[src/rtl/mips_ctrl_pkg.sv]
// rtl/mips_ctrl_pkg.sv - Opcode, branch-code and state definitions shared by the PC sequencer
package mips_ctrl_pkg;

  localparam logic [5:0] OP_RTYPE = 6'h00;
  localparam logic [5:0] OP_J     = 6'h02;
  localparam logic [5:0] OP_BEQ   = 6'h04;
  localparam logic [5:0] OP_BNE   = 6'h05;
  localparam logic [5:0] FN_JR    = 6'h08;

  localparam logic [2:0] BR_SEQ = 3'b000;
  localparam logic [2:0] BR_BNE = 3'b001;
  localparam logic [2:0] BR_BEQ = 3'b010;
  localparam logic [2:0] BR_J   = 3'b011;
  localparam logic [2:0] BR_JR  = 3'b111;

  typedef enum logic [2:0] {
    ST_FETCH,
    ST_DECODE,
    ST_EXEC,
    ST_UPDATE,
    ST_FAULT
  } state_t;

endpackage

[src/rtl/instr_classify.sv]
// rtl/instr_classify.sv - Maps opcode/funct to a PC branch code and an execute-needed flag
module instr_classify
  import mips_ctrl_pkg::*;
(
  input  logic [5:0] opcode,
  input  logic [5:0] funct,
  output logic [2:0] branch,
  output logic       needs_exec
);

  always_comb begin
    branch     = BR_SEQ;
    needs_exec = 1'b1;
    case (opcode)
      OP_J: begin
        branch     = BR_J;
        needs_exec = 1'b0;
      end
      OP_BEQ: branch = BR_BEQ;
      OP_BNE: branch = BR_BNE;
      OP_RTYPE: begin
        if (funct == FN_JR) begin
          branch     = BR_JR;
          needs_exec = 1'b0;
        end
      end
      default: ;
    endcase
  end

endmodule

[src/rtl/pc_sequencer.sv]
// rtl/pc_sequencer.sv - Fetch/decode/execute/update FSM that owns the PC register write-enable
module pc_sequencer
  import mips_ctrl_pkg::*;
#(
  parameter logic [31:0] RESET_PC     = 32'h0000_3000,
  parameter int          IMEM_TIMEOUT = 15
) (
  input  logic        Clk,
  input  logic        ReSet_n,
  input  logic [31:0] CurPc,
  output logic        ImemReq,
  output logic [31:0] ImemAddr,
  input  logic        ImemAck,
  input  logic [31:0] ImemData,
  input  logic [31:0] RsData,
  output logic        ExeReq,
  input  logic        ExeDone,
  input  logic        AluZero,
  output logic        PcStep,
  output logic [2:0]  Branch,
  output logic        PcSel,
  output logic [25:0] JumpTarget,
  output logic [31:0] BrOffset,
  output logic [31:0] JrTarget,
  output logic [31:0] Ir,
  output logic [31:0] InstrCount,
  output logic        Fault
);

  localparam int CW = $clog2(IMEM_TIMEOUT + 1);
  localparam logic [CW-1:0] TO_LAST = CW'(IMEM_TIMEOUT - 1);

  state_t        state;
  logic [CW-1:0] wait_cnt;
  logic [2:0]    cls_branch;
  logic          cls_exec;

  instr_classify u_classify (
    .opcode     (Ir[31:26]),
    .funct      (Ir[5:0]),
    .branch     (cls_branch),
    .needs_exec (cls_exec)
  );

  always_ff @(posedge Clk or negedge ReSet_n) begin
    if (!ReSet_n) begin
      state      <= ST_FETCH;
      wait_cnt   <= '0;
      ImemReq    <= 1'b0;
      ImemAddr   <= RESET_PC;
      ExeReq     <= 1'b0;
      PcStep     <= 1'b0;
      Branch     <= BR_SEQ;
      PcSel      <= 1'b0;
      JumpTarget <= '0;
      BrOffset   <= '0;
      JrTarget   <= '0;
      Ir         <= '0;
      InstrCount <= '0;
      Fault      <= 1'b0;
    end else begin
      case (state)
        ST_FETCH: begin
          // First FETCH cycle (ImemReq still low) checks alignment and captures the address
          if (!ImemReq) begin
            if (CurPc[1:0] != 2'b00) begin
              Fault <= 1'b1;
              state <= ST_FAULT;
            end else begin
              ImemReq  <= 1'b1;
              ImemAddr <= CurPc;
              wait_cnt <= '0;
            end
          end else if (ImemAck) begin
            ImemReq  <= 1'b0;
            Ir       <= ImemData;
            wait_cnt <= '0;
            state    <= ST_DECODE;
          end else begin
            wait_cnt <= wait_cnt + CW'(1);
            if (wait_cnt == TO_LAST) begin
              ImemReq <= 1'b0;
              Fault   <= 1'b1;
              state   <= ST_FAULT;
            end
          end
        end
        ST_DECODE: begin
          Branch     <= cls_branch;
          JumpTarget <= Ir[25:0];
          BrOffset   <= {{16{Ir[15]}}, Ir[15:0]};
          if (cls_branch == BR_JR) JrTarget <= RsData;
          if (cls_exec) begin
            ExeReq <= 1'b1;
            state  <= ST_EXEC;
          end else begin
            PcStep <= 1'b1;
            state  <= ST_UPDATE;
          end
        end
        ST_EXEC: begin
          if (ExeDone) begin
            ExeReq <= 1'b0;
            PcSel  <= (Branch == BR_BEQ) ? AluZero :
                      (Branch == BR_BNE) ? ~AluZero : 1'b0;
            PcStep <= 1'b1;
            state  <= ST_UPDATE;
          end
        end
        ST_UPDATE: begin
          PcStep     <= 1'b0;
          Branch     <= BR_SEQ;
          PcSel      <= 1'b0;
          InstrCount <= InstrCount + 32'd1;
          state      <= ST_FETCH;
        end
        ST_FAULT: begin
          ImemReq <= 1'b0;
          ExeReq  <= 1'b0;
          PcStep  <= 1'b0;
          Fault   <= 1'b1;
        end
        default: state <= ST_FAULT;
      endcase
    end
  end

endmodule

[config.mk]
export PLATFORM = asap7
export DESIGN_NAME = pc_sequencer
export DESIGN_NICKNAME = d
export VERILOG_FILES = /design/src/rtl/mips_ctrl_pkg.sv /design/src/rtl/instr_classify.sv /design/src/rtl/pc_sequencer.sv
export SDC_FILE = /design/constraint.sdc
export NUM_CORES = 1
export LEC_CHECK = 0
export CAP_MARGIN = 0
export CELL_PAD_IN_SITES_DETAIL_PLACEMENT = 2
export CELL_PAD_IN_SITES_GLOBAL_PLACEMENT = 2
export CORE_UTILIZATION = 40
export CORNER = TC
export DETAILED_ROUTE_END_ITERATION = 7
export DONT_BUFFER_PORTS = 1
export HOLD_SLACK_MARGIN = 6.0
export PLACE_DENSITY = 0.86
export SLEW_MARGIN = 20
export SYNTH_ARGS = -nofsm -noshare
export SYNTH_HDL_FRONTEND = slang
export SYNTH_SLANG_ARGS = --single-unit
export TNS_END_PERCENT = 10
[constraint.sdc]
# times in ps, capacitances in fF
create_clock -name Clk -period 330 [get_ports Clk]
set_input_delay 0 -clock Clk [delete_from_list [all_inputs] [get_ports Clk]]
set_output_delay 0 -clock Clk [all_outputs]
set_load 0.5 [all_outputs]
==> results.md, run 1 <==
- CTS tree: done
- Fillers: 2,083
- Max_cap viols: 0
- GRT Residual Overflow: 0
- WP data required: 398 ps
- Clock Pin Slew Worst Setup and Hold Paths: 20 ps
- Core box area: 284 sq um
- Worst Path Arrival: 400 ps
- HPWL after DPL: 1.93 mm
- Final Cycle Share: 1.01
- Synth Area per Inst: 0.144 sq um
- Synth area leader: DFFASRHQNx1
- Num CTS Buffers: 17
- Clk network pwr share: 0.466
- Critical Path Source: Ir[0]
- Vias in the first global route: 8,609
- Normalized max-slew margin: 0.602
- Gate power share: 0.146
- Flop pwr share: 0.388
- Switching fraction of total power: 0.310
- Setup violations, final: 1
- Layout Nets: 1,532
- Setup Crit Path Kind: reg -> reg
- Slew Viols, Final: 0
- N_diodes: 0
- Initial DRT Pass Iterations: 4
- Outcome: complete, but fails checks
- DRC: 0
- Peak supply drop: 3380 uV
- Routed WL: 5.25 mm
- Clock root buffer: BUFx4
- # rows: 62
- GRT Util Overall: 0.118
- Final Instance Area: 165 sq um
- Global-route wire length before repair: 5.27 mm
- Crit-path cells: AND2x2, AND5x1, NAND3x1, BUFx3, NAND2x1, OA21x2, BUFx2
- Via/cell ratio: 6.99
- Post-route ant nets: 0
- Vias: 10,949
- Clock Sink Count: 169
- FF+latch count, synth: 169
- Clock Latency Late Sink: 87 ps
- Clk_skew: 6.01 ps
- Critical Path End Type: register
- Layout cell share with drive strength beyond 1: 0.447
- Nature of the critical path startpoint: register
- Cell with the largest stage delay on the worst path: DFFASRHQNx1
- Pre-CTS WS: -1.63 ps
- Longest Clk Path Bufs: 2
- Max FO, Critical Path: 26
- Synthesis warning total: 1
- Hold_ws: -28.3 ps
- Synth async-reset ratio: 1.00
- Initial cell density of the core: 0.407
- Hold Crit Class: in -> reg
- Avg WL per Cell: 3.35 microns
- Failing checks: negative hold slack, negative setup slack
- Worst r2r src: Ir[0]
- H-tree level count: 4
- Io pins: 295
- Max incr delay on CP: 80 ps
- PnR worst setup slack: -1.93 ps
- Die Wd: 19.0 microns
- Tmin final: 332 ps
- Synth unique cells: 29
- Final hold viol count: 45
- Most common library cells after synthesis: DFFASRHQNx1, INVx1, NOR2x1
- Sequential-to-total area share from yosys stat: 0.554
- PwrDens: 6710 nW/um^2
- Synth Instances: 801
- Die footprint: 361 sq um
- P_int: 0.765 mW
- P&R area growth vs syn: 42.9%
- Actual slew at the worst max-slew pin: 127 ps
- Yosys top cell area share: 0.554
- Fmax: 3010 MHz
- Hold_sp: RsData[3]
- Port Buffers: 0
- Placer Congestion: 0.562
- Largest net degree at the start of global routing: 170
- DP Area: 124 sq um
- P_sw: 0.344 mW
- Drt initial violations: 335
- Lkg Pwr: 133 nW
- Die Span Y: 19.0 microns
- Netlist Area Pre-Place: 116 sq um
- Largest cells by area after synthesis: DFFASRHQNx1, INVx1, OA21x2
- Most common flop cell mapped by yosys: DFFASRHQNx1
timing repair:
| action | CTS | global route |
|---|---|---|
| cloned | 0 | 0 |
| endpoints found under the setup margin | 4 | 3 |
| endpoints found under the hold margin | 276 | 136 |
| hold buffers | 219 | 263 |
| setup buffers | 0 | 2 |
| pin swaps | 0 | 2 |
stage by stage:
step           setup TNS [ps]  power, mW  std cells  utilization  hold slack, ps
6_report                -1.93       1.11       1567        0.582           -28.3
5_1_grt                 -16.2       1.13       1567        0.582           -33.3
4_1_cts                     0       1.03       1300        0.511           -68.2
3_5_place_dp            -1.63      0.476       1050        0.436           -18.5
3_3_place_gp                0      0.475       1050        0.436           -18.4
2_1_floorplan               0      0.472        969            -           -26.7
power by group through the flow:
| stage | Combinational, mW | Sequential [mW] | Clock [mW] |
|---|---|---|---|
| global placement | 0.0382 | 0.437 | 0 |
| finish | 0.162 | 0.430 | 0.517 |
| floorplan | 0.0354 | 0.436 | 0 |
| CTS | 0.0915 | 0.428 | 0.508 |
| detailed placement | 0.0387 | 0.438 | 0 |
| global route | 0.168 | 0.430 | 0.530 |
critical path: cells and delay by family, from the launching register on:
kind,cells,cell delay [ps]
buffers and inverters,2,70
flip-flops,1,80
AND/OR/NAND/NOR,4,127
AO/OA/AOI/OAI,1,26
logic make-up (layout without fill, tap and decap cells):
family,count (synthesis),after routing,synth area share
flip-flops,169,169,0.554
other,1,169,0.000378
AO/OA/AOI/OAI,147,147,0.123
XOR/XNOR,30,30,0.0421
AND/OR/NAND/NOR,217,217,0.172
buffers and inverters,237,711,0.108
cell usage in the layout (no fill, tap or decap), types with 5 or more instances in the layout:
cell type    instances
BUFx10              18
AND2x2               8
DFFASRHQNx1        169
OR3x1               26
TIEHIx1            169
AND5x1               5
OR4x1               23
BUFx3               22
XNOR2x2             25
NOR2x1              72
OA21x2              62
AO21x1              71
INVx1              169
AND3x1               7
NAND2x1             62
OAI21x1              6
BUFx2              482
layer usage:
layer | GRT usage | share of wire | wire length, microns | vias to the layer above
M7 | 0 | 0 | 0 | -
M6 | 0 | 0 | 0 | 0
M5 | 0.0311 | 0.057 | 301 | 2
M4 | 0.0513 | 0.12 | 656 | 237
M3 | 0.252 | 0.53 | 2770 | 1094
M2 | 0.242 | 0.29 | 1530 | 6089
M1 | - | - | - | 3527
flip-flops by register name (all words and copies together) (netlist names):
register    count
ImemAddr       32
JrTarget       32
InstrCount     32
Fault           1
state           3
JumpTarget     26
ImemReq         1
Ir             32
PcSel           1
Branch          3
ExeReq          1
wait_cnt        4
PcStep          1
final timing paths:
check	cells past startpoint	slack [ps]	endpoint
setup / recovery	7	-2	JrTarget[28]
hold reg to reg	1	63	ImemAddr[0]
max in group asynchronous	8	181	JumpTarget[18]
hold / removal	4	-28	JrTarget[3]
setup reg to reg	7	-2	JrTarget[28]
min in group asynchronous	7	10	ImemAddr[18]
layout make-up:
cell class | instances | area (sq um) | share of cell area
Clock buffer | 22 | 4.07 | 0.0246
Clock inverter | 9 | 0.802 | 0.00486
Inverter | 170 | 7.45 | 0.0451
Multi-Input combinational cell | 394 | 39.0 | 0.236
Sequential cell | 169 | 64.1 | 0.388
Tap cell | 124 | 3.62 | 0.0219
Tie cell | 169 | 7.39 | 0.0448
Timing Repair Buffer | 510 | 38.8 | 0.235
Note: power is estimated with default switching activity, not from simulation.
==> run 2: changes to the inputs <==
--- a/config.mk
+++ b/config.mk
@@ -5,6 +5,7 @@
 export SDC_FILE = /design/constraint.sdc
 export NUM_CORES = 1
 export LEC_CHECK = 0
+export ABC_AREA = 1
 export CAP_MARGIN = 0
 export CELL_PAD_IN_SITES_DETAIL_PLACEMENT = 2
 export CELL_PAD_IN_SITES_GLOBAL_PLACEMENT = 2
@@ -17,5 +18,7 @@
 export SLEW_MARGIN = 20
 export SYNTH_ARGS = -nofsm -noshare
 export SYNTH_HDL_FRONTEND = slang
+export SYNTH_HIERARCHICAL = 1
+export SYNTH_MINIMUM_KEEP_SIZE = 0
 export SYNTH_SLANG_ARGS = --single-unit
 export TNS_END_PERCENT = 10
==> run 2 against run 1 <==
Against the previous run:
- the run still ends with negative hold slack, negative setup slack unresolved
- global-route usage fell by 0.062 points
- routed wire length rose by 6.5%
- critical path depth rose by 2
- die area grew 7.9%
- clock skew grew 2.2 ps
- combinational power decreased by 14%
==> results.md, run 2 <==
- Largest net degree at the start of global routing: 168 (-1.2%)
- Reg2reg path depth: 9 (+2)
- Clk_skew: 8.21 ps (+2.20 ps)
- Longest Clk Path Bufs: 2 (unchanged)
- GRT Util Overall: 0.117 (-0.000616)
- P&R area growth vs syn: 41.9%
- Final Core Density: 0.576 (-0.00597)
- Post-route setup TNS: -341 ps (-339 ps)
- Final Instance Area: 178 sq um (+8.1%)
- Synth async-reset ratio: 1.00 (unchanged)
- HPWL after DPL: 2.14 mm (+11%)
- Nature of the critical path startpoint: register
- Avg WL per Cell: 3.23 microns (-3.6%)
- Vias in the first global route: 9,572 (+11%)
- Layout cell share with drive strength beyond 1: 0.409 (-0.0376)
- Hold Crit Class: in -> reg
- Final hold viol count: 7 (-84%)
- Lkg Pwr: 141 nW (+6.4%)
- Normalized max-slew margin: 0.576 (-0.0258)
- Via/cell ratio: 6.90 (-1.2%)
- Io pins: 295 (unchanged)
- Most common flop cell mapped by yosys: DFFASRHQNx1
- Drt initial violations: 209 (-38%)
- Layout Nets: 1,688 (+10%)
- WP data required: 397 ps (about the same)
- Hold Crit Endpoint: JrTarget[10]
- Die footprint: 389 sq um (+7.9%)
- DRC: 0 (unchanged)
- Core box area: 310 sq um (+9.2%)
- Max FO, Critical Path: 32 (+23%)
- Yosys top cell area share: 0.509 (-0.0450)
- Die Span Y: 19.7 microns (+3.9%)
- Global-route wire length before repair: 5.66 mm (+7.4%)
- Count leader, synth: INVx1
- H-tree level count: 4 (unchanged)
- Clock Latency Late Sink: 89 ps (+2 ps)
- Setup Crit Path Kind: reg -> reg
- Fin cells: 1,730 (+10%)
- N_diodes: 0 (unchanged)
- Initial DRT Pass Iterations: 4 (unchanged)
- Placer Congestion: 0.561 (-0.11%)
- Reg-to-reg endpoint: JrTarget[26]
- Hold_ws: -15.9 ps (+12.4 ps)
- Setup violations, final: 36 (+35)
- Pre-CTS WS: 13.4 ps (+15.1 ps)
- Sequential-to-total area share from yosys stat: 0.509 (-0.0450)
- Pwr Total: 1.03 mW (-6.9%)
- DP Area: 133 sq um (+7.7%)
- Placed insts: 1,162 (+11%)
- GRT Residual Overflow: 0 (unchanged)
- FF-to-FF setup slack: -16 ps (-14 ps)
- Critical Path End Type: register
- Most common library cells after synthesis: INVx1, DFFASRHQNx1, AO21x1
- Actual slew at the worst max-slew pin: 136 ps (+8.26 ps)
- Clock Pin Slew Worst Setup and Hold Paths: 19 ps (about the same)
- Worst Path Arrival: 413 ps (+14 ps)
- Synthesis warning total: 33 (+32)
- Initial cell density of the core: 0.406 (-0.00126)
- Clock root buffer: BUFx4
- Max_cap viols: 0 (unchanged)
- PwrDens: 5790 nW/um^2 (-14%)
- Fmax: 2890 MHz (-4.2%)
- Tmin final: 346 ps (+14.5 ps)
- Netlist Area Pre-Place: 126 sq um (+8.8%)
- PnR worst setup slack: -16.4 ps (-14.5 ps)
- # rows: 65 (+4.8%)
- Slew Viols, Final: 0 (unchanged)
- Final Cycle Share: 1.05 (+0.0439)
- Hold_sp: RsData[10]
- Most frequent cells in the layout: BUFx2, INVx1, DFFASRHQNx1, TIEHIx1, AO21x1
- Routed WL: 5.59 mm (+6.5%)
- Post-route ant nets: 0 (unchanged)
- Synth unique cells: 32 (+10%)
- Synth Instances: 913 (+14%)
- CTS tree: done
- Largest cells by area after synthesis: DFFASRHQNx1, AO21x1, NOR2x1
- Num CTS Buffers: 17 (unchanged)
- Leading cell type in the layout, fill and taps excluded: BUFx2
- Vias: 11,937 (+9.0%)
- Die Wd: 19.7 microns (+3.9%)
- Peak supply drop: 2990 uV (-12%)
- Port Buffers: 0 (unchanged)
- Synth Area per Inst: 0.138 sq um (-4.5%)
- Outcome: complete, but fails checks
- Failing checks: negative hold slack, negative setup slack
- Hold path depth: 5 (+1)
- Synth area leader: DFFASRHQNx1
- Worst r2r src: Ir[30]
- Clock Sink Count: 169 (unchanged)
- FF+latch count, synth: 169 (unchanged)
-- run 2: cell count changes in the layout (fill, tap and decap cells not counted), sizes merged, moves of 8 or more --
cell / before / now
NAND3: 2 / 12
INV: 179 / 204
XNOR2: 29 / 0
AND2: 8 / 16
NOR2: 72 / 123
XOR2: 1 / 26
NOR3: 1 / 11
OA21: 62 / 3
OR4: 24 / 2
AND3: 7 / 74
BUF: 532 / 576
OR3: 26 / 6
AO21: 71 / 123
-- run 2: power by group --
part	switching [mW]	internal, mW	total [mW]
Combinational	0.0647	0.0754	0.140
Sequential	0	0.369	0.369
Clock	0.259	0.264	0.523
Total	0.324	0.709	1.03
-- run 2: cells by family (layout without fill, tap and decap cells) --
logic type	after synthesis	in the layout	synth area share
and+or+nand+nor	303	303	0.232
buffers and inverters	261	780	0.111
DFF	169	169	0.509
AOI/OAI and AO/OA	153	153	0.114
xor gates and xnor gates	26	26	0.0333
other	1	169	0.000348
-- run 2: worst max-delay path by stage --
| stage | slack (ps) | endpoint | start | cells past startpoint |
|---|---|---|---|---|
| after CTS | 8 | ImemAddr[3] | state[1] | 6 |
| after global placement | 20 | ImemAddr[8] | state[1] | 6 |
| after floorplan | 45 | JrTarget[10] | Ir[31] | 9 |
| after global routing | -23 | JrTarget[22] | Ir[30] | 9 |
| after detailed placement | 13 | ImemAddr[5] | state[1] | 6 |
| final | -16 | JrTarget[26] | Ir[30] | 9 |
-- run 2: layer usage --
layer	up-vias	GRT usage	wire length, microns
M2	6593	0.241	1680
M1	3933	-	-
M6	0	0.00163	3
M7	-	0	0
M3	1162	0.249	2860
M4	247	0.0524	761
M5	2	0.0286	289
-- run 2: area by class of cell --
class | instances | area [sq um]
Fill cell | 2331 | 131
Sequential cell | 169 | 64.1
Multi-Input combinational cell | 482 | 47.7
Timing Repair Buffer | 553 | 41.9
Inverter | 195 | 8.70
Tie cell | 169 | 7.39
Clock buffer | 23 | 4.11
Tap cell | 130 | 3.79
Clock inverter | 9 | 0.802
-- run 2: critical path, cell delays in order, from the launching register on --
cell and delay, ps:
DFFASRHQNx1 75, INVx1 30, NOR2x2 26, NAND2x2 18, AOI21x1 19, OAI21x1 20, AND3x1 35, BUFx6f 31
AND3x1 34, AO21x1 21
-- run 2: what timing repair did --
item	in CTS	in global routing
setup buffers	0	5
endpoints found under the hold margin	276	95
setup endpoints to repair	0	45
hold buffers	240	289
